### src/rtl/vga_timing_out_if.sv
// Raster bus between the VGA timing core and the colour logic:
// position/frame info goes out, colour comes back, PMOD word goes out.
interface vga_timing_out_if #(
  parameter int FRAME_W = 8
);
  logic [5:0]         rgb_in;
  logic [9:0]         hpos;
  logic [9:0]         vpos;
  logic               display_on;
  logic               frame_start;
  logic [FRAME_W-1:0] frame_cnt;
  logic [7:0]         vga_pmod;

  modport master (
    input  rgb_in,
    output hpos, vpos, display_on, frame_start, frame_cnt, vga_pmod
  );

  modport slave (
    output rgb_in,
    input  hpos, vpos, display_on, frame_start, frame_cnt, vga_pmod
  );
endinterface

### src/rtl/vga_timing_out.sv
// 640x480@60 raster timing generator driving the TinyVGA PMOD word.
// Define VGA_FRAME_CNT_EN to build the completed-frame counter; otherwise frame_cnt is 0.
module vga_timing_out #(
  parameter int H_ACTIVE = 640,
  parameter int H_FP     = 16,
  parameter int H_SYNC   = 96,
  parameter int H_BP     = 48,
  parameter int V_ACTIVE = 480,
  parameter int V_FP     = 10,
  parameter int V_SYNC   = 2,
  parameter int V_BP     = 33,
  parameter int FRAME_W  = 8
) (
  input  logic           clk,
  input  logic           rst,
  vga_timing_out_if.master bus
);
  localparam int H_TOTAL = H_ACTIVE + H_FP + H_SYNC + H_BP;
  localparam int V_TOTAL = V_ACTIVE + V_FP + V_SYNC + V_BP;

  localparam logic [9:0] H_LAST = 10'(H_TOTAL - 1);
  localparam logic [9:0] V_LAST = 10'(V_TOTAL - 1);
  localparam logic [9:0] H_VIS  = 10'(H_ACTIVE);
  localparam logic [9:0] V_VIS  = 10'(V_ACTIVE);
  localparam logic [9:0] HS_BEG = 10'(H_ACTIVE + H_FP);
  localparam logic [9:0] HS_END = 10'(H_ACTIVE + H_FP + H_SYNC - 1);
  localparam logic [9:0] VS_BEG = 10'(V_ACTIVE + V_FP);
  localparam logic [9:0] VS_END = 10'(V_ACTIVE + V_FP + V_SYNC - 1);

  logic [9:0] hpos_q, hpos_d;
  logic [9:0] vpos_q, vpos_d;
  logic [7:0] pmod_q, pmod_d;
  logic       h_last, v_last, disp, fstart, hsync_n, vsync_n;
  logic [5:0] col;

  always_comb begin
    h_last  = (hpos_q == H_LAST);
    v_last  = (vpos_q == V_LAST);
    disp    = (hpos_q < H_VIS) && (vpos_q < V_VIS);
    fstart  = h_last && v_last;
    hsync_n = !((hpos_q >= HS_BEG) && (hpos_q <= HS_END));
    vsync_n = !((vpos_q >= VS_BEG) && (vpos_q <= VS_END));

    hpos_d = h_last ? 10'd0 : hpos_q + 10'd1;
    vpos_d = vpos_q;
    if (h_last) vpos_d = v_last ? 10'd0 : vpos_q + 10'd1;

    // Colour is blanked here so the PMOD word never carries colour outside the visible area.
    col    = disp ? bus.rgb_in : 6'd0;
    pmod_d = {hsync_n, col[0], col[2], col[4], vsync_n, col[1], col[3], col[5]};
  end

  always_ff @(posedge clk or posedge rst) begin
    if (rst) begin
      hpos_q <= '0;
      vpos_q <= '0;
      pmod_q <= 8'h88;
    end else begin
      hpos_q <= hpos_d;
      vpos_q <= vpos_d;
      pmod_q <= pmod_d;
    end
  end

`ifdef VGA_FRAME_CNT_EN
  logic [FRAME_W-1:0] frame_q, frame_d;

  assign frame_d = fstart ? frame_q + FRAME_W'(1) : frame_q;

  always_ff @(posedge clk or posedge rst) begin
    if (rst) frame_q <= '0;
    else     frame_q <= frame_d;
  end

  assign bus.frame_cnt = frame_q;
`else
  assign bus.frame_cnt = '0;
`endif

  assign bus.hpos        = hpos_q;
  assign bus.vpos        = vpos_q;
  assign bus.display_on  = disp;
  assign bus.frame_start = fstart;
  assign bus.vga_pmod    = pmod_q;
endmodule

### src/flat_wrapper.sv
// flat-port wrapper written by rule: the top's interface ports become plain ports
module vga_timing_out_flat 
#(
  parameter int H_ACTIVE = 640,
  parameter int H_FP     = 16,
  parameter int H_SYNC   = 96,
  parameter int H_BP     = 48,
  parameter int V_ACTIVE = 480,
  parameter int V_FP     = 10,
  parameter int V_SYNC   = 2,
  parameter int V_BP     = 33,
  parameter int FRAME_W  = 8
)
  (clk, rst, bus_rgb_in, bus_hpos, bus_vpos, bus_display_on, bus_frame_start, bus_frame_cnt, bus_vga_pmod);
  vga_timing_out_if #(.FRAME_W(FRAME_W)) bus_i ();
  input  logic clk;
  input  logic rst;
  input wire logic [$bits(bus_i.rgb_in)-1:0] bus_rgb_in;
  output wire logic [$bits(bus_i.hpos)-1:0] bus_hpos;
  output wire logic [$bits(bus_i.vpos)-1:0] bus_vpos;
  output wire logic [$bits(bus_i.display_on)-1:0] bus_display_on;
  output wire logic [$bits(bus_i.frame_start)-1:0] bus_frame_start;
  output wire logic [$bits(bus_i.frame_cnt)-1:0] bus_frame_cnt;
  output wire logic [$bits(bus_i.vga_pmod)-1:0] bus_vga_pmod;
  assign bus_i.rgb_in = bus_rgb_in;
  assign bus_hpos = bus_i.hpos;
  assign bus_vpos = bus_i.vpos;
  assign bus_display_on = bus_i.display_on;
  assign bus_frame_start = bus_i.frame_start;
  assign bus_frame_cnt = bus_i.frame_cnt;
  assign bus_vga_pmod = bus_i.vga_pmod;
  vga_timing_out #(.H_ACTIVE(H_ACTIVE), .H_FP(H_FP), .H_SYNC(H_SYNC), .H_BP(H_BP), .V_ACTIVE(V_ACTIVE), .V_FP(V_FP), .V_SYNC(V_SYNC), .V_BP(V_BP), .FRAME_W(FRAME_W)) u_core (.clk(clk), .rst(rst), .bus(bus_i));
endmodule
### config.mk
export PLATFORM = asap7
export DESIGN_NAME = vga_timing_out_flat
export DESIGN_NICKNAME = d
export VERILOG_FILES = /design/src/rtl/vga_timing_out_if.sv /design/src/rtl/vga_timing_out.sv /design/src/flat_wrapper.sv
export SDC_FILE = /design/constraint.sdc
export NUM_CORES = 1
export LEC_CHECK = 0
export BUFFER_PORTS_ARGS = -buffer_cell BUFx2_ASAP7_75t_R
export CAP_MARGIN = 25
export CORE_UTILIZATION = 50
export CORNER = TC
export DETAILED_ROUTE_END_ITERATION = 6
export PLACE_DENSITY = 0.78
export SYNTH_ARGS = -nofsm -noshare
export SYNTH_HDL_FRONTEND = slang
export SYNTH_SLANG_ARGS = --single-unit
export TNS_END_PERCENT = 5
### constraint.sdc
# times in ps, capacitances in fF
create_clock -name clk -period 430 [get_ports clk]
set_clock_uncertainty 20 [all_clocks]
set_input_delay 43 -clock clk [delete_from_list [all_inputs] [get_ports clk]]
set_output_delay 43 -clock clk [all_outputs]
set_load 2 [all_outputs]
; ---- Word-level counts from Yosys, hierarchy flattened
; Cells that the tools add are included.
[classes]
addsub = 2
multipliers = 0
div_mod_pow = 0
n_lt_le_gt_ge = 6
n_eq_ne = 2
shifts = 0
n_mux = 3
bitwise = 0
reduce_logical = 6
[ops]
columns = cell, count
row1 = $add 10x1->10 const B, 2
row2 = $eq 10x10->1 const B, 2
row3 = $mux 10, 2
row4 = $ge 10x10->1 const B, 1
row5 = $ge 10x9->1 const B, 1
row6 = $le 10x10->1 const B, 1
row7 = $le 10x9->1 const B, 1
row8 = $lt 10x10->1 const B, 1
row9 = $lt 10x9->1 const B, 1
row10 = $mux 6, 1
row11 = $logic_and 1x1->1, 4
row12 = $logic_not 1->1, 2
[word_totals]
regBits = 28
latch_bits = 0
mem_bits_rw = 0
romBits = 0
input_bits = 8
output_inout_bits = 38
wordCells = 22
n_memories = 0

; ---- Logic depth before layout (Yosys ltp)
; Gate-level depths: netlist of run 1.
[depth]
word_depth = 3
ltp_mapped = 5
mapped_depth_nobuf = 4

; ---- Least setup slack after synthesis of run 1
; OpenSTA, ideal clock, no wires.
[synth_timing]
kind = register to register
startpoint = register u_core.hpos_q[0] (netlist: u_core.bus.hpos[0])
endpoint = register u_core.vpos_q[9] (netlist: u_core.bus.vpos[9])
setup_time_ps = 8.5
arrival_time_ps = 282.5
required_time_ps = 401.5
path_slack_ps = 119.0
path_stages_with_launch = 6
n_path_buf = 1
synth_period_minus_slack_ps = 311.0
path_cell_list = DFFASRHQNx1 -> OR5x1 -> OR5x1 -> BUFx6f -> OR4x1 -> OA211x2
[synth_via]
elab_chain_len = 1
[synth_lines]
columns = element, line_no
row1 = from (decl), vga_timing_out.sv:30  ; logic [9:0] hpos_q, hpos_d;
row2 = from (signal assigned), vga_timing_out.sv:59  ; hpos_q <= hpos_d;
row3 = $eq 10x10->1, vga_timing_out.sv:37  ; h_last = (hpos_q == H_LAST);
row4 = to (signal assigned), vga_timing_out.sv:60  ; vpos_q <= vpos_d;
row5 = to (decl), vga_timing_out.sv:31  ; logic [9:0] vpos_q, vpos_d;
; No other way between the ends.
; A chain may end at the register's enable or synchronous reset.

; ---- Worst setup path after layout of run 1
[layout_timing]
startpoint = register u_core.hpos_q[0] (netlist: u_core.bus.hpos[0])
endpoint = register u_core.vpos_q[4] (netlist: u_core.bus.vpos[4])
; Same word-level chain as after synthesis.

==> flow_summary.html, run 1 <==
<table>
<tr><th>Metric</th><th>Value</th></tr>
<tr><th colspan="2">Worst setup path</th></tr>
<tr><td>Crit end category</td><td>flip-flop</td></tr>
<tr><td>Cell at the slowest stage of the critical path</td><td>OR5x1</td></tr>
<tr><td>Critical Path Max Stage Delay</td><td>88 ps</td></tr>
<tr><td>R2r setup slk</td><td>a little over 70 ps</td></tr>
<tr><td>Maximum fanout count along the critical path</td><td>12</td></tr>
<tr><td>End of the worst register-to-register path</td><td>u_core.bus.vpos[4]</td></tr>
<tr><td>Startpoint type of the worst setup path</td><td>flip-flop</td></tr>
<tr><td>Worst r2r path cells</td><td>4</td></tr>
<tr><td>R2r startpoint</td><td>u_core.bus.hpos[0]</td></tr>
<tr><td>Critical Path, Cell by Cell</td><td>OR5x1, OR5x1, OR4x1, XNOR2x2</td></tr>
<tr><td>Cell repeated most along the worst path</td><td>OR5x1</td></tr>
<tr><td>Setup CP Type</td><td>flip-flop to flip-flop</td></tr>
<tr><td>Critical path arrival</td><td>376 ps</td></tr>
<tr><td>Required time reported for the critical path endpoint</td><td>between 400 and 500 ps</td></tr>
<tr><th colspan="2">Pwr</th></tr>
<tr><td>Pint</td><td>~62 uW</td></tr>
<tr><td>Power share of the combinational group</td><td>0.108</td></tr>
<tr><td>Clock network fraction of total power</td><td>0.343</td></tr>
<tr><td>P_sw</td><td>about 30 uW</td></tr>
<tr><td>Register share of total power</td><td>0.550</td></tr>
<tr><td>Worst ir drop on vdd</td><td>about 0.0015 V</td></tr>
<tr><td>Pwr/cell area</td><td>about 3500 nW/um^2</td></tr>
<tr><td>Tot Pwr</td><td>~92 uW</td></tr>
<tr><td>Switching Share</td><td>0.321</td></tr>
<tr><td>Standby leakage power</td><td>~0.02 uW</td></tr>
<tr><th colspan="2">Logic synthesis</th></tr>
<tr><td>Synth cell types</td><td>24</td></tr>
<tr><td>Count of warnings emitted by yosys</td><td>1</td></tr>
<tr><td>Post-synthesis register bit count</td><td>28</td></tr>
<tr><td>Average footprint of a synthesized cell</td><td>around 0.14 sq um</td></tr>
<tr><td>Synth Instances</td><td>~140</td></tr>
<tr><td>Cell area after synthesis</td><td>between 20 and 25 sq um</td></tr>
<tr><td>Post-synthesis sequential area ratio</td><td>0.517</td></tr>
<tr><th colspan="2">Drt</th></tr>
<tr><td>Average wire length per cell after detail routing</td><td>roughly 1.4 um</td></tr>
<tr><td>Initial DRC count</td><td>20</td></tr>
<tr><td>Detailed-route via count</td><td>roughly 1,500</td></tr>
<tr><td>Vias per Instance</td><td>around 5.6</td></tr>
<tr><td>Number of iterations in the first detailed-routing pass</td><td>2</td></tr>
<tr><td>Routed Wire Length</td><td>slightly below 400 um</td></tr>
<tr><td>Post-route DRC</td><td>0</td></tr>
<tr><td>Post-route antenna net violation count</td><td>0</td></tr>
<tr><th colspan="2">Clock network</th></tr>
<tr><td>Post CTS Setup Buffer Count</td><td>0</td></tr>
<tr><td>Later-pin clock latency in the skew report</td><td>between 50 and 60 ps</td></tr>
<tr><td>TritonCTS Sinks</td><td>28</td></tr>
<tr><td>H-Tree Level Count</td><td>1</td></tr>
<tr><td>Clock Root Buffer</td><td>BUFx2</td></tr>
<tr><td>Worst-path clk slew</td><td>47 ps</td></tr>
<tr><td>Clock tree buffer depth</td><td>2</td></tr>
<tr><td>TritonCTS clock tree</td><td>done</td></tr>
<tr><td>Clock buffer count from CTS</td><td>3</td></tr>
<tr><th colspan="2">Placed design</th></tr>
<tr><td>HPWL after detailed placement</td><td>305 um</td></tr>
<tr><td>Routability cong.</td><td>roughly 0.5</td></tr>
<tr><td>DP Cell Count</td><td>between 200 and 300</td></tr>
<tr><td>Count of buffers from port buffering</td><td>37</td></tr>
<tr><td>Area of placed instances</td><td>between 20 and 30 sq um</td></tr>
<tr><th colspan="2">GRT</th></tr>
<tr><td>Sum of overflow across all layers after global routing</td><td>0</td></tr>
<tr><td>Largest net degree at the start of global routing</td><td>29</td></tr>
<tr><td>GRT Resource Usage Total</td><td>0.0717</td></tr>
<tr><td>Wire length of the first global-routing pass</td><td>638 um</td></tr>
<tr><td>Via count of the first global-routing pass</td><td>~1,400</td></tr>
<tr><th colspan="2">Floorplan</th></tr>
<tr><td>Initial standard-cell utilization of the core</td><td>0.519</td></tr>
<tr><td>Horizontal die dimension</td><td>roughly 8.4 um</td></tr>
<tr><td>Core Footprint</td><td>about 40 sq um</td></tr>
<tr><td>Ports placed on the boundary</td><td>46</td></tr>
<tr><td>Number of placement rows</td><td>23</td></tr>
<tr><td>Die Ht</td><td>between 8 and 9 um</td></tr>
<tr><td>Die Area</td><td>70.7 sq um</td></tr>
<tr><th colspan="2">Min path</th></tr>
<tr><td>Launch point of the worst hold path</td><td>bus_rgb_in[2]</td></tr>
<tr><td>Worst Hold Path Cells</td><td>4</td></tr>
<tr><td>Class of the most critical hold timing path</td><td>input port to flip-flop</td></tr>
<tr><td>End of the worst hold path</td><td>u_core.bus.vga_pmod[5]</td></tr>
<tr><th colspan="2">Layout</th></tr>
<tr><td>Layout-stage area growth over the synthesis result</td><td>28.3%</td></tr>
<tr><td>Cell area after layout</td><td>between 20 and 30 sq um</td></tr>
<tr><td>Most common library cell in the layout ignoring fill and taps</td><td>BUFx2</td></tr>
<tr><td>Cell Count, Final, Fillers Out</td><td>266</td></tr>
<tr><td>Proportion of layout cells with a drive suffix above 1</td><td>0.364</td></tr>
<tr><td>Number of antenna repair diodes</td><td>0</td></tr>
<tr><td>Highest-count cells in the layout ignoring fill and taps</td><td>BUFx2, INVx1, DFFASRHQNx1, TIEHIx1, AND2x2</td></tr>
<tr><td>Nets</td><td>approximately 230</td></tr>
<tr><td>Core Util, Final</td><td>0.666</td></tr>
<tr><th colspan="2">STA</th></tr>
<tr><td>Peak clock frequency supported by timing</td><td>2.80 GHz</td></tr>
<tr><td>Final-report hold violation count</td><td>0</td></tr>
<tr><td>Min Clock Period, post-route</td><td>358 ps</td></tr>
<tr><td>Transition time at the pin with the least slew margin</td><td>about 230 ps</td></tr>
<tr><td>Max-slew violation count</td><td>0</td></tr>
<tr><td>RSZ-0062 raised after global routing</td><td>no</td></tr>
<tr><td>Post-route fraction of the period consumed by the critical path</td><td>0.832</td></tr>
<tr><td># setup viols final</td><td>0</td></tr>
<tr><td>Post-Route Setup TNS</td><td>0 ps</td></tr>
<tr><td>Normalized max-slew margin</td><td>0.273</td></tr>
<tr><th colspan="2">Outcome</th></tr>
<tr><td>Status</td><td>finished, final reports clean</td></tr>
<tr><th colspan="2">Job</th></tr>
<tr><td>Number of maximum-capacitance constraint violations</td><td>0</td></tr>
</table>
final cells by class:
class	instances	area, sq um
fill	217	13.2
sequential	28	10.6
multi-input combinational	71	7.57
timing repair buffer	49	3.57
tie	36	1.57
inverter	32	1.40
tap	46	1.34
clock buffer	3	0.219
clock inverter	1	0.0729
metal layers:
| metal | GRT usage | routed length, um | up-vias |
|---|---|---|---|
| M4 | 0.0252 | 51 | 28 |
| M1 | - | - | 561 |
| M2 | 0.136 | 116 | 777 |
| M3 | 0.158 | 195 | 126 |
| M6 | 0 | 0 | 0 |
| M7 | 0 | 0 | - |
| M5 | 0.0296 | 22 | 0 |
timing repair:
item | CTS | global route
hold buffers | 12 | 0
hold endpoints to repair | 6 | 0
resized for setup | 0 | 0
setup endpoints to repair | 0 | 0
metrics by stage:
step / setup slack [ps] / hold WS, ps
6_report: 72.3 / 13.7
5_1_grt: 65.6 / 9.98
4_1_cts: 75.1 / 13.0
3_5_place_dp: 83.9 / 39.3
3_3_place_gp: 89.9 / 36.9
2_1_floorplan: 119 / 29.8
flip-flops by register name (all words and copies together), names as in the netlist:
signal,cells
u_core.bus.vga_pmod,8
u_core.bus.vpos,10
u_core.bus.hpos,10
cell usage after synthesis, drive strengths merged:
| cell | n | area (sq um) |
|---|---|---|
| AND2 | 10 | 0.875 |
| OAI21 | 3 | 0.350 |
| AND4 | 1 | 0.102 |
| OR4 | 8 | 0.816 |
| OA21 | 1 | 0.102 |
| OR5 | 3 | 0.350 |
| INV | 32 | 1.40 |
| NAND3 | 1 | 0.160 |
| NOR2 | 8 | 0.700 |
| AND3 | 4 | 0.350 |
| BUF | 11 | 0.875 |
| AO21 | 5 | 0.437 |
| NAND2 | 1 | 0.0875 |
| AND5 | 2 | 0.233 |
| OA211 | 3 | 0.350 |
| TIELO | 1 | 0.0437 |
| OR2 | 3 | 0.262 |
| XNOR2 | 10 | 1.62 |
| TIEHI | 1 | 0.0437 |
| DFFASRHQN | 28 | 10.6 |
| XOR2 | 1 | 0.160 |
| OR3 | 7 | 0.612 |
power by group through the flow:
| stage | clock (uW) | combinational, uW | sequential, uW |
|---|---|---|---|
| finish | 31.5 | 9.90 | 50.6 |
| global route | 34.3 | 10.6 | 50.6 |
| CTS | 31.8 | 9.79 | 50.6 |
| detailed placement | 0 | 7.95 | 52.5 |
| global placement | 0 | 7.86 | 52.5 |
| floorplan | 0 | 6.84 | 52.5 |
worst max-delay path: cells and delay by family (launching register included):
family / cells / cell delay [ps]
and+or+nand+nor: 3 / 203
DFF: 1 / 87
xor gates and xnor gates: 1 / 31
logic make-up after synthesis:
logic type,count (synthesis),share of synthesized area
simple gates,48,0.221
buf+inv,43,0.111
flops,28,0.517
compound gates,12,0.0603
xor+xnor,11,0.0866
other cells,2,0.00426
how the worst max path moves through the flow:
stage | slack (ps) | from | endpoint | cells past startpoint
after global placement | 90 | u_core.bus.hpos[0] | u_core.bus.vpos[4] | 4
after global routing | 66 | u_core.bus.hpos[8] | bus_frame_start | 5
after floorplan | 119 | u_core.bus.hpos[0] | u_core.bus.vpos[9] | 5
final | 72 | u_core.bus.hpos[0] | u_core.bus.vpos[4] | 4
after detailed placement | 84 | u_core.bus.hpos[0] | u_core.bus.vpos[4] | 4
after CTS | 75 | u_core.bus.hpos[0] | u_core.bus.vpos[4] | 4
No activity file was read; power rests on OpenSTA's default activity.
==> run 2: changes to the inputs <==
Settings changed: ABC_AREA from default to 1, PLACE_DENSITY 0.78 to 0.76.
Clock period 430 ps to 353 ps, I/O delays scaled along.
==> flow_summary.html, run 2 <==
<table>
<tr><th>Metric</th><th>Value</th></tr>
<tr><th colspan="2">Logic synthesis</th></tr>
<tr><td>Most frequent cell after synthesis</td><td>INVx1</td></tr>
<tr><td>Top FF cell, synth</td><td>DFFASRHQNx1</td></tr>
<tr><td>Synth Instances</td><td>188</td></tr>
<tr><td>Area share of the leading cell type in the synthesized netlist</td><td>0.418</td></tr>
<tr><td>Cell area after synthesis</td><td>around 25 sq um</td></tr>
<tr><td>Synth cell types</td><td>25</td></tr>
<tr><td>Post-synthesis sequential area ratio</td><td>0.418</td></tr>
<tr><td>Count of warnings emitted by yosys</td><td>1</td></tr>
<tr><td>Post-synthesis register bit count</td><td>28</td></tr>
<tr><td>Top post-synthesis cells by area</td><td>DFFASRHQNx1, NOR2x1, NAND2x1, INVx1, XOR2x2</td></tr>
<tr><td>Most area-hungry cell type in the Yosys netlist</td><td>DFFASRHQNx1</td></tr>
<tr><td>Share of async-settable or async-resettable flops after synthesis</td><td>1.00</td></tr>
<tr><td>Ranking of synthesized cells by instance count</td><td>INVx1, DFFASRHQNx1, NOR2x1</td></tr>
<tr><td>Average footprint of a synthesized cell</td><td>~0.14 sq um</td></tr>
<tr><th colspan="2">STA</th></tr>
<tr><td>Transition time at the pin with the least slew margin</td><td>between 150 and 200 ps</td></tr>
<tr><td>Post-Route Setup TNS</td><td>0 ps</td></tr>
<tr><td>RSZ-0062 raised after global routing</td><td>no</td></tr>
<tr><td>Normalized max-slew margin</td><td>0.495</td></tr>
<tr><td>Post-route fraction of the period consumed by the critical path</td><td>0.917</td></tr>
<tr><td>Final-report hold violation count</td><td>0</td></tr>
<tr><td>Worst slack on hold paths</td><td>~9.2 ps</td></tr>
<tr><td>Max-slew violation count</td><td>0</td></tr>
<tr><td>Peak clock frequency supported by timing</td><td>about 3 GHz</td></tr>
<tr><td># setup viols final</td><td>0</td></tr>
<tr><td>Min Clock Period, post-route</td><td>approximately 320 ps</td></tr>
<tr><th colspan="2">Clock network</th></tr>
<tr><td>Later-pin clock latency in the skew report</td><td>53 ps</td></tr>
<tr><td>TritonCTS clock tree</td><td>done</td></tr>
<tr><td>TritonCTS Sinks</td><td>28</td></tr>
<tr><td>Clock Root Buffer</td><td>BUFx2</td></tr>
<tr><td>H-Tree Level Count</td><td>1</td></tr>
<tr><td>Worst-path clk slew</td><td>between 40 and 50 ps</td></tr>
<tr><td>Clock buffer count from CTS</td><td>3</td></tr>
<tr><td>Clock tree buffer depth</td><td>2</td></tr>
<tr><th colspan="2">Floorplan</th></tr>
<tr><td>Initial standard-cell utilization of the core</td><td>0.511</td></tr>
<tr><td>Die Ht</td><td>approximately 9.1 um</td></tr>
<tr><td>Ports placed on the boundary</td><td>46</td></tr>
<tr><td>Core Footprint</td><td>around 50 sq um</td></tr>
<tr><td>Horizontal die dimension</td><td>~9.1 um</td></tr>
<tr><td>Die Area</td><td>83.3 sq um</td></tr>
<tr><td>Number of placement rows</td><td>26</td></tr>
<tr><th colspan="2">GRT</th></tr>
<tr><td>Largest net degree at the start of global routing</td><td>19</td></tr>
<tr><td>Via count of the first global-routing pass</td><td>1,560</td></tr>
<tr><td>Wire length of the first global-routing pass</td><td>roughly 710 um</td></tr>
<tr><td>GRT Resource Usage Total</td><td>0.0660</td></tr>
<tr><td>Sum of overflow across all layers after global routing</td><td>0</td></tr>
<tr><th colspan="2">Pwr</th></tr>
<tr><td>Pwr/cell area</td><td>around 3500 nW/um^2</td></tr>
<tr><td>Tot Pwr</td><td>about 110 uW</td></tr>
<tr><td>Worst ir drop on vdd</td><td>around 0.0013 V</td></tr>
<tr><td>Standby leakage power</td><td>roughly 0.026 uW</td></tr>
<tr><th colspan="2">Drt</th></tr>
<tr><td>Initial DRC count</td><td>19</td></tr>
<tr><td>Average wire length per cell after detail routing</td><td>1.31 um</td></tr>
<tr><td>Detailed-route via count</td><td>1,679</td></tr>
<tr><td>Post-route antenna net violation count</td><td>0</td></tr>
<tr><td>Vias per Instance</td><td>between 5 and 6</td></tr>
<tr><td>Post-route DRC</td><td>0</td></tr>
<tr><td>Number of iterations in the first detailed-routing pass</td><td>3</td></tr>
<tr><td>Routed Wire Length</td><td>about 430 um</td></tr>
<tr><th colspan="2">Layout</th></tr>
<tr><td>Cell area after layout</td><td>roughly 32 sq um</td></tr>
<tr><td>Area taken by flip-flops and latches</td><td>roughly 11 sq um</td></tr>
<tr><td>Layout-stage area growth over the synthesis result</td><td>27.9%</td></tr>
<tr><td>Proportion of layout cells with a drive suffix above 1</td><td>0.354</td></tr>
<tr><td>Number of antenna repair diodes</td><td>0</td></tr>
<tr><td>Nets</td><td>286</td></tr>
<tr><td>Multi-input gate area in the final layout</td><td>11.7 sq um</td></tr>
<tr><td>Highest-count cells in the layout ignoring fill and taps</td><td>BUFx2, INVx1, DFFASRHQNx1, TIEHIx1, NOR2x1</td></tr>
<tr><td>Most common library cell in the layout ignoring fill and taps</td><td>BUFx2</td></tr>
<tr><td>Filler cells</td><td>287</td></tr>
<tr><td>Core Util, Final</td><td>0.654</td></tr>
<tr><th colspan="2">Worst setup path</th></tr>
<tr><td>Setup CP Type</td><td>flip-flop to output pin</td></tr>
<tr><td>Cell at the slowest stage of the critical path</td><td>DFFASRHQNx1</td></tr>
<tr><td>Crit path depth</td><td>6</td></tr>
<tr><td>Critical Path, Cell by Cell</td><td>INVx11, NAND2x2, NOR2x2, NAND2x2, NOR2x2, BUFx2</td></tr>
<tr><td>Maximum fanout count along the critical path</td><td>6</td></tr>
<tr><td>Crit end category</td><td>output pin</td></tr>
<tr><td>End of the worst register-to-register path</td><td>u_core.bus.vpos[5]</td></tr>
<tr><td>Startpoint type of the worst setup path</td><td>flip-flop</td></tr>
<tr><td>R2r startpoint</td><td>u_core.bus.hpos[3]</td></tr>
<tr><td>Critical path arrival</td><td>about 270 ps</td></tr>
<tr><td>Critical Path Max Stage Delay</td><td>between 90 and 100 ps</td></tr>
<tr><td>R2r setup slk</td><td>between 70 and 80 ps</td></tr>
<tr><td>Buffering stage count on the worst path with inverters included</td><td>2</td></tr>
<tr><td>Worst r2r path cells</td><td>6</td></tr>
<tr><td>Required time reported for the critical path endpoint</td><td>approximately 300 ps</td></tr>
<tr><td>Worst path top cell family by delay</td><td>flip-flops</td></tr>
<tr><th colspan="2">Job</th></tr>
<tr><td>Number of maximum-capacitance constraint violations</td><td>0</td></tr>
<tr><th colspan="2">Placed design</th></tr>
<tr><td>Count of buffers from port buffering</td><td>37</td></tr>
<tr><td>Area of placed instances</td><td>between 30 and 40 sq um</td></tr>
<tr><td>Routability cong.</td><td>just over 0.5</td></tr>
<tr><td>HPWL after detailed placement</td><td>346 um</td></tr>
<tr><th colspan="2">Outcome</th></tr>
<tr><td>Status</td><td>finished, final reports clean</td></tr>
<tr><th colspan="2">Min path</th></tr>
<tr><td>Class of the most critical hold timing path</td><td>input port to async pin</td></tr>
</table>
-- run 2: changes by cell type in the layout (fill, tap and decap cells not counted), moves of 5 or more --
cell	before	now
NOR3x1	0	7
INVx1	32	37
XNOR2x2	9	0
AOI21x1	0	5
OR4x1	8	0
NAND3x1	1	6
XOR2x2	1	9
NOR2x2	0	6
OR3x1	7	2
NAND2x1	1	19
AND3x1	4	10
NOR2x1	8	20
BUFx3	0	13
-- run 2: kinds of logic after synthesis --
| group | after synthesis | share of synthesized area |
|---|---|---|
| xor gates and xnor gates | 10 | 0.0637 |
| DFF | 28 | 0.418 |
| AOI/OAI and AO/OA | 16 | 0.0695 |
| and+or+nand+nor | 79 | 0.328 |
| buffers and inverters | 53 | 0.118 |
| other | 2 | 0.00344 |
-- run 2: worst max-delay path by stage --
stage                                   from               to  slack, ps
final                     u_core.bus.hpos[2]  bus_frame_start         29
after global routing      u_core.bus.hpos[2]  bus_frame_start         18
after CTS                 u_core.bus.hpos[3]  bus_frame_start          6
after detailed placement  u_core.bus.hpos[0]  bus_frame_start         66
after global placement    u_core.bus.hpos[0]  bus_frame_start         72
after floorplan           u_core.bus.hpos[7]   bus_display_on         96
-- run 2: area by class of cell --
class,count,area share
Clock buffer,3,0.00673
Sequential cell,28,0.327
Inverter,41,0.0615
Tie cell,36,0.0485
Multi-Input combinational cell,105,0.360
Timing Repair Buffer,63,0.147
Tap cell,52,0.0467
Clock inverter,1,0.00224
-- run 2: stage by stage --
step                      setup slack [ps]  cells
after floorplan                       96.4    222
after global placement                72.2    303
after detailed placement              66.4    303
after CTS                             5.81    321
after global routing                  17.8    329
final                                 29.1    329
-- run 2: repair_timing --
action,4_1_cts,5_1_grt
hold buffers,13,0
pin swaps,0,1
endpoints found under the setup margin,1,1
gates cloned,0,0
setup buffers,1,8
endpoints found under the hold margin,21,0
resized for setup,0,0
-- run 2: routing by layer --
| metal | part of all wire | wire [um] | global-route usage | vias to the layer above |
|---|---|---|---|---|
| M4 | 0.060 | 26 | 0.0158 | 22 |
| M6 | 0 | 0 | 0 | 0 |
| M2 | 0.40 | 173 | 0.146 | 889 |
| M1 | - | - | - | 689 |
| M7 | 0 | 0 | 0 | - |
| M3 | 0.50 | 214 | 0.132 | 79 |
| M5 | 0.042 | 18 | 0.0285 | 0 |
-- run 2: report_power, final --
group          switching (uW)  total [uW]  internal (uW)
registers               0.288        61.6           61.3
clock network            29.0        39.1           10.1
logic                    8.23        13.1           4.90
-- run 2: worst reg2reg max path: cells and delay by family (launching register included) --
kind | cells | stage delay, ps
AO/OA/AOI/OAI | 1 | 18
AND/OR/NAND/NOR | 4 | 100
flip-flops | 1 | 85
buffers and inverters | 1 | 38
==> run 3: changes to the inputs <==
Settings changed: CORE_UTILIZATION 50 to 49, PLACE_DENSITY 0.76 to 0.77, RECOVER_POWER from default to 25.
Clock period 353 ps to 260 ps, I/O delays scaled along.
==> flow_summary.html, run 3 (synthesis gave the netlist of run 2 again) <==
<table>
<tr><th>Metric</th><th>Value</th></tr>
<tr><th colspan="2">Placed design</th></tr>
<tr><td>Count of buffers from port buffering</td><td>37</td></tr>
<tr><td>Area of placed instances</td><td>around 32 sq um</td></tr>
<tr><td>Routability cong.</td><td>0.514</td></tr>
<tr><td>HPWL after detailed placement</td><td>361 um</td></tr>
<tr><td>Dpl ws</td><td>approximately 1.3 ps</td></tr>
<tr><th colspan="2">Worst setup path</th></tr>
<tr><td>Critical Path Max Stage Delay</td><td>between 70 and 80 ps</td></tr>
<tr><td>Setup CP Type</td><td>flip-flop to output pin</td></tr>
<tr><td>Critical Path, Cell by Cell</td><td>BUFx3, INVx2, AND3x1, OR3x1, NOR2x1, BUFx3</td></tr>
<tr><td>Cell repeated most along the worst path</td><td>BUFx3</td></tr>
<tr><td>Cell at the slowest stage of the critical path</td><td>DFFASRHQNx1</td></tr>
<tr><td>Maximum fanout count along the critical path</td><td>3</td></tr>
<tr><td>Worst path top cell family by delay</td><td>flip-flops</td></tr>
<tr><td>Critical path arrival</td><td>approximately 250 ps</td></tr>
<tr><td>Required time reported for the critical path endpoint</td><td>~210 ps</td></tr>
<tr><td>Crit end category</td><td>output pin</td></tr>
<tr><td>Buffering stage count on the worst path with inverters included</td><td>3</td></tr>
<tr><td>Startpoint type of the worst setup path</td><td>flip-flop</td></tr>
<tr><th colspan="2">STA</th></tr>
<tr><td>Worst slack on hold paths</td><td>about 1.1 ps</td></tr>
<tr><td>Final-report hold violation count</td><td>0</td></tr>
<tr><td>Min Clock Period, post-route</td><td>approximately 290 ps</td></tr>
<tr><td>Max-slew violation count</td><td>0</td></tr>
<tr><td>Post-Route Setup TNS</td><td>-82.0 ps</td></tr>
<tr><td>Peak clock frequency supported by timing</td><td>3.41 GHz</td></tr>
<tr><td>Worst Setup Slack, final</td><td>-33.0 ps</td></tr>
<tr><td>Normalized max-slew margin</td><td>0.656</td></tr>
<tr><td>Post-route fraction of the period consumed by the critical path</td><td>1.13</td></tr>
<tr><td># setup viols final</td><td>6</td></tr>
<tr><td>RSZ-0062 raised after global routing</td><td>yes</td></tr>
<tr><td>Transition time at the pin with the least slew margin</td><td>about 110 ps</td></tr>
<tr><th colspan="2">Pwr</th></tr>
<tr><td>Standby leakage power</td><td>between 0.03 and 0.04 uW</td></tr>
<tr><td>Worst ir drop on vdd</td><td>between 0.002 and 0.0025 V</td></tr>
<tr><td>Tot Pwr</td><td>between 150 and 200 uW</td></tr>
<tr><td>Pwr/cell area</td><td>about 4400 nW/um^2</td></tr>
<tr><th colspan="2">Layout</th></tr>
<tr><td>Most common library cell in the layout ignoring fill and taps</td><td>BUFx2</td></tr>
<tr><td>Multi-input gate area in the final layout</td><td>~12 sq um</td></tr>
<tr><td>Highest-count cells in the layout ignoring fill and taps</td><td>BUFx2, INVx1, BUFx3, DFFASRHQNx1, TIEHIx1</td></tr>
<tr><td>Proportion of layout cells with a drive suffix above 1</td><td>0.427</td></tr>
<tr><td>Layout-stage area growth over the synthesis result</td><td>39.2%</td></tr>
<tr><td>Number of antenna repair diodes</td><td>0</td></tr>
<tr><td>Nets</td><td>311</td></tr>
<tr><td>Filler cells</td><td>268</td></tr>
<tr><td>Cell area after layout</td><td>35.3 sq um</td></tr>
<tr><td>Area taken by flip-flops and latches</td><td>around 11 sq um</td></tr>
<tr><th colspan="2">Floorplan</th></tr>
<tr><td>Initial standard-cell utilization of the core</td><td>0.508</td></tr>
<tr><td>Die Area</td><td>between 80 and 90 sq um</td></tr>
<tr><td>Die Ht</td><td>9.20 um</td></tr>
<tr><td>Core Footprint</td><td>between 50 and 60 sq um</td></tr>
<tr><td>Ports placed on the boundary</td><td>46</td></tr>
<tr><td>Horizontal die dimension</td><td>~9.2 um</td></tr>
<tr><td>Number of placement rows</td><td>26</td></tr>
<tr><th colspan="2">Drt</th></tr>
<tr><td>Post-route antenna net violation count</td><td>0</td></tr>
<tr><td>Vias per Instance</td><td>5.22</td></tr>
<tr><td>Detailed-route via count</td><td>~1,800</td></tr>
<tr><td>Number of iterations in the first detailed-routing pass</td><td>3</td></tr>
<tr><td>Initial DRC count</td><td>22</td></tr>
<tr><td>Average wire length per cell after detail routing</td><td>~1.3 um</td></tr>
<tr><td>Post-route DRC</td><td>0</td></tr>
<tr><td>Routed Wire Length</td><td>approximately 470 um</td></tr>
<tr><th colspan="2">GRT</th></tr>
<tr><td>Largest net degree at the start of global routing</td><td>17</td></tr>
<tr><td>Sum of overflow across all layers after global routing</td><td>0</td></tr>
<tr><td>Via count of the first global-routing pass</td><td>approximately 1,700</td></tr>
<tr><td>Wire length of the first global-routing pass</td><td>approximately 760 um</td></tr>
<tr><td>GRT Resource Usage Total</td><td>0.0687</td></tr>
<tr><th colspan="2">Outcome</th></tr>
<tr><td>Status</td><td>finished, violations left</td></tr>
<tr><td>Failing checks</td><td>setup timing</td></tr>
<tr><th colspan="2">Clock network</th></tr>
<tr><td>TritonCTS Sinks</td><td>28</td></tr>
<tr><td>Clock tree buffer depth</td><td>2</td></tr>
<tr><td>TritonCTS clock tree</td><td>done</td></tr>
<tr><td>Clock Root Buffer</td><td>BUFx2</td></tr>
<tr><td>Worst-path clk slew</td><td>49 ps</td></tr>
<tr><td>H-Tree Level Count</td><td>1</td></tr>
<tr><td>Later-pin clock latency in the skew report</td><td>53 ps</td></tr>
<tr><td>Clock buffer count from CTS</td><td>3</td></tr>
<tr><th colspan="2">Min path</th></tr>
<tr><td>Class of the most critical hold timing path</td><td>input port to async pin</td></tr>
<tr><th colspan="2">Job</th></tr>
<tr><td>Number of maximum-capacitance constraint violations</td><td>0</td></tr>
</table>
[run 3: repair_timing]
action,CTS,global route
hold buffers,16,2
cloned,0,0
setup endpoints to repair,6,11
pin swaps,3,8
setup buffers,8,8
hold endpoints to repair,16,2
resized for setup,7,9
[run 3: through the flow]
stage,instances,util
3_3_place_gp,316,0.633
5_1_grt,354,0.706
2_1_floorplan,222,-
6_report,354,0.706
3_5_place_dp,316,0.633
4_1_cts,344,0.680
[run 3: routing by layer]
layer / part of all wire / routed length (um) / GRT usage
M2: 0.37 / 172 / 0.150
M5: 0.043 / 20 / 0.0268
M4: 0.067 / 31 / 0.0157
M6: 0 / 0 / 0
M7: 0 / 0 / 0
M3: 0.52 / 241 / 0.142
[run 3: report_power, final]
part	internal [uW]	switching [uW]	leakage, uW
Clock	13.8	39.5	0.000281
Combinational	7.70	11.5	0.0278
Sequential	83.2	0.387	0.00452
Total	105	51.4	0.0326
[run 3: area by class of cell]
type,instances,share of cell area
repair buffers,88,0.207
well taps,52,0.0429
multi-input cells,105,0.340
clock inverters,1,0.00206
clock buffers,3,0.00619
tie cells,36,0.0446
flip-flops and latches,28,0.300
inverters,41,0.0578
[run 3: path summary, 6_finish.rpt]
check                                   start                endpoint  slack (ps)  cells past startpoint
max in group asynchronous                 rst      u_core.bus.hpos[7]         130                      5
hold reg to reg            u_core.bus.hpos[0]      u_core.bus.hpos[0]          56                      1
setup / recovery           u_core.bus.hpos[9]          bus_display_on         -33                      6
setup reg to reg           u_core.bus.hpos[7]      u_core.bus.vpos[6]         -11                      7
min in group clk                bus_rgb_in[0]  u_core.bus.vga_pmod[6]           2                      5
hold / removal                            rst  u_core.bus.vga_pmod[1]           1                      4
[run 3: worst min-delay path: stages]
cell	delay, ps
BUFx2	15
BUFx2	17
BUFx2	17
INVx1	43
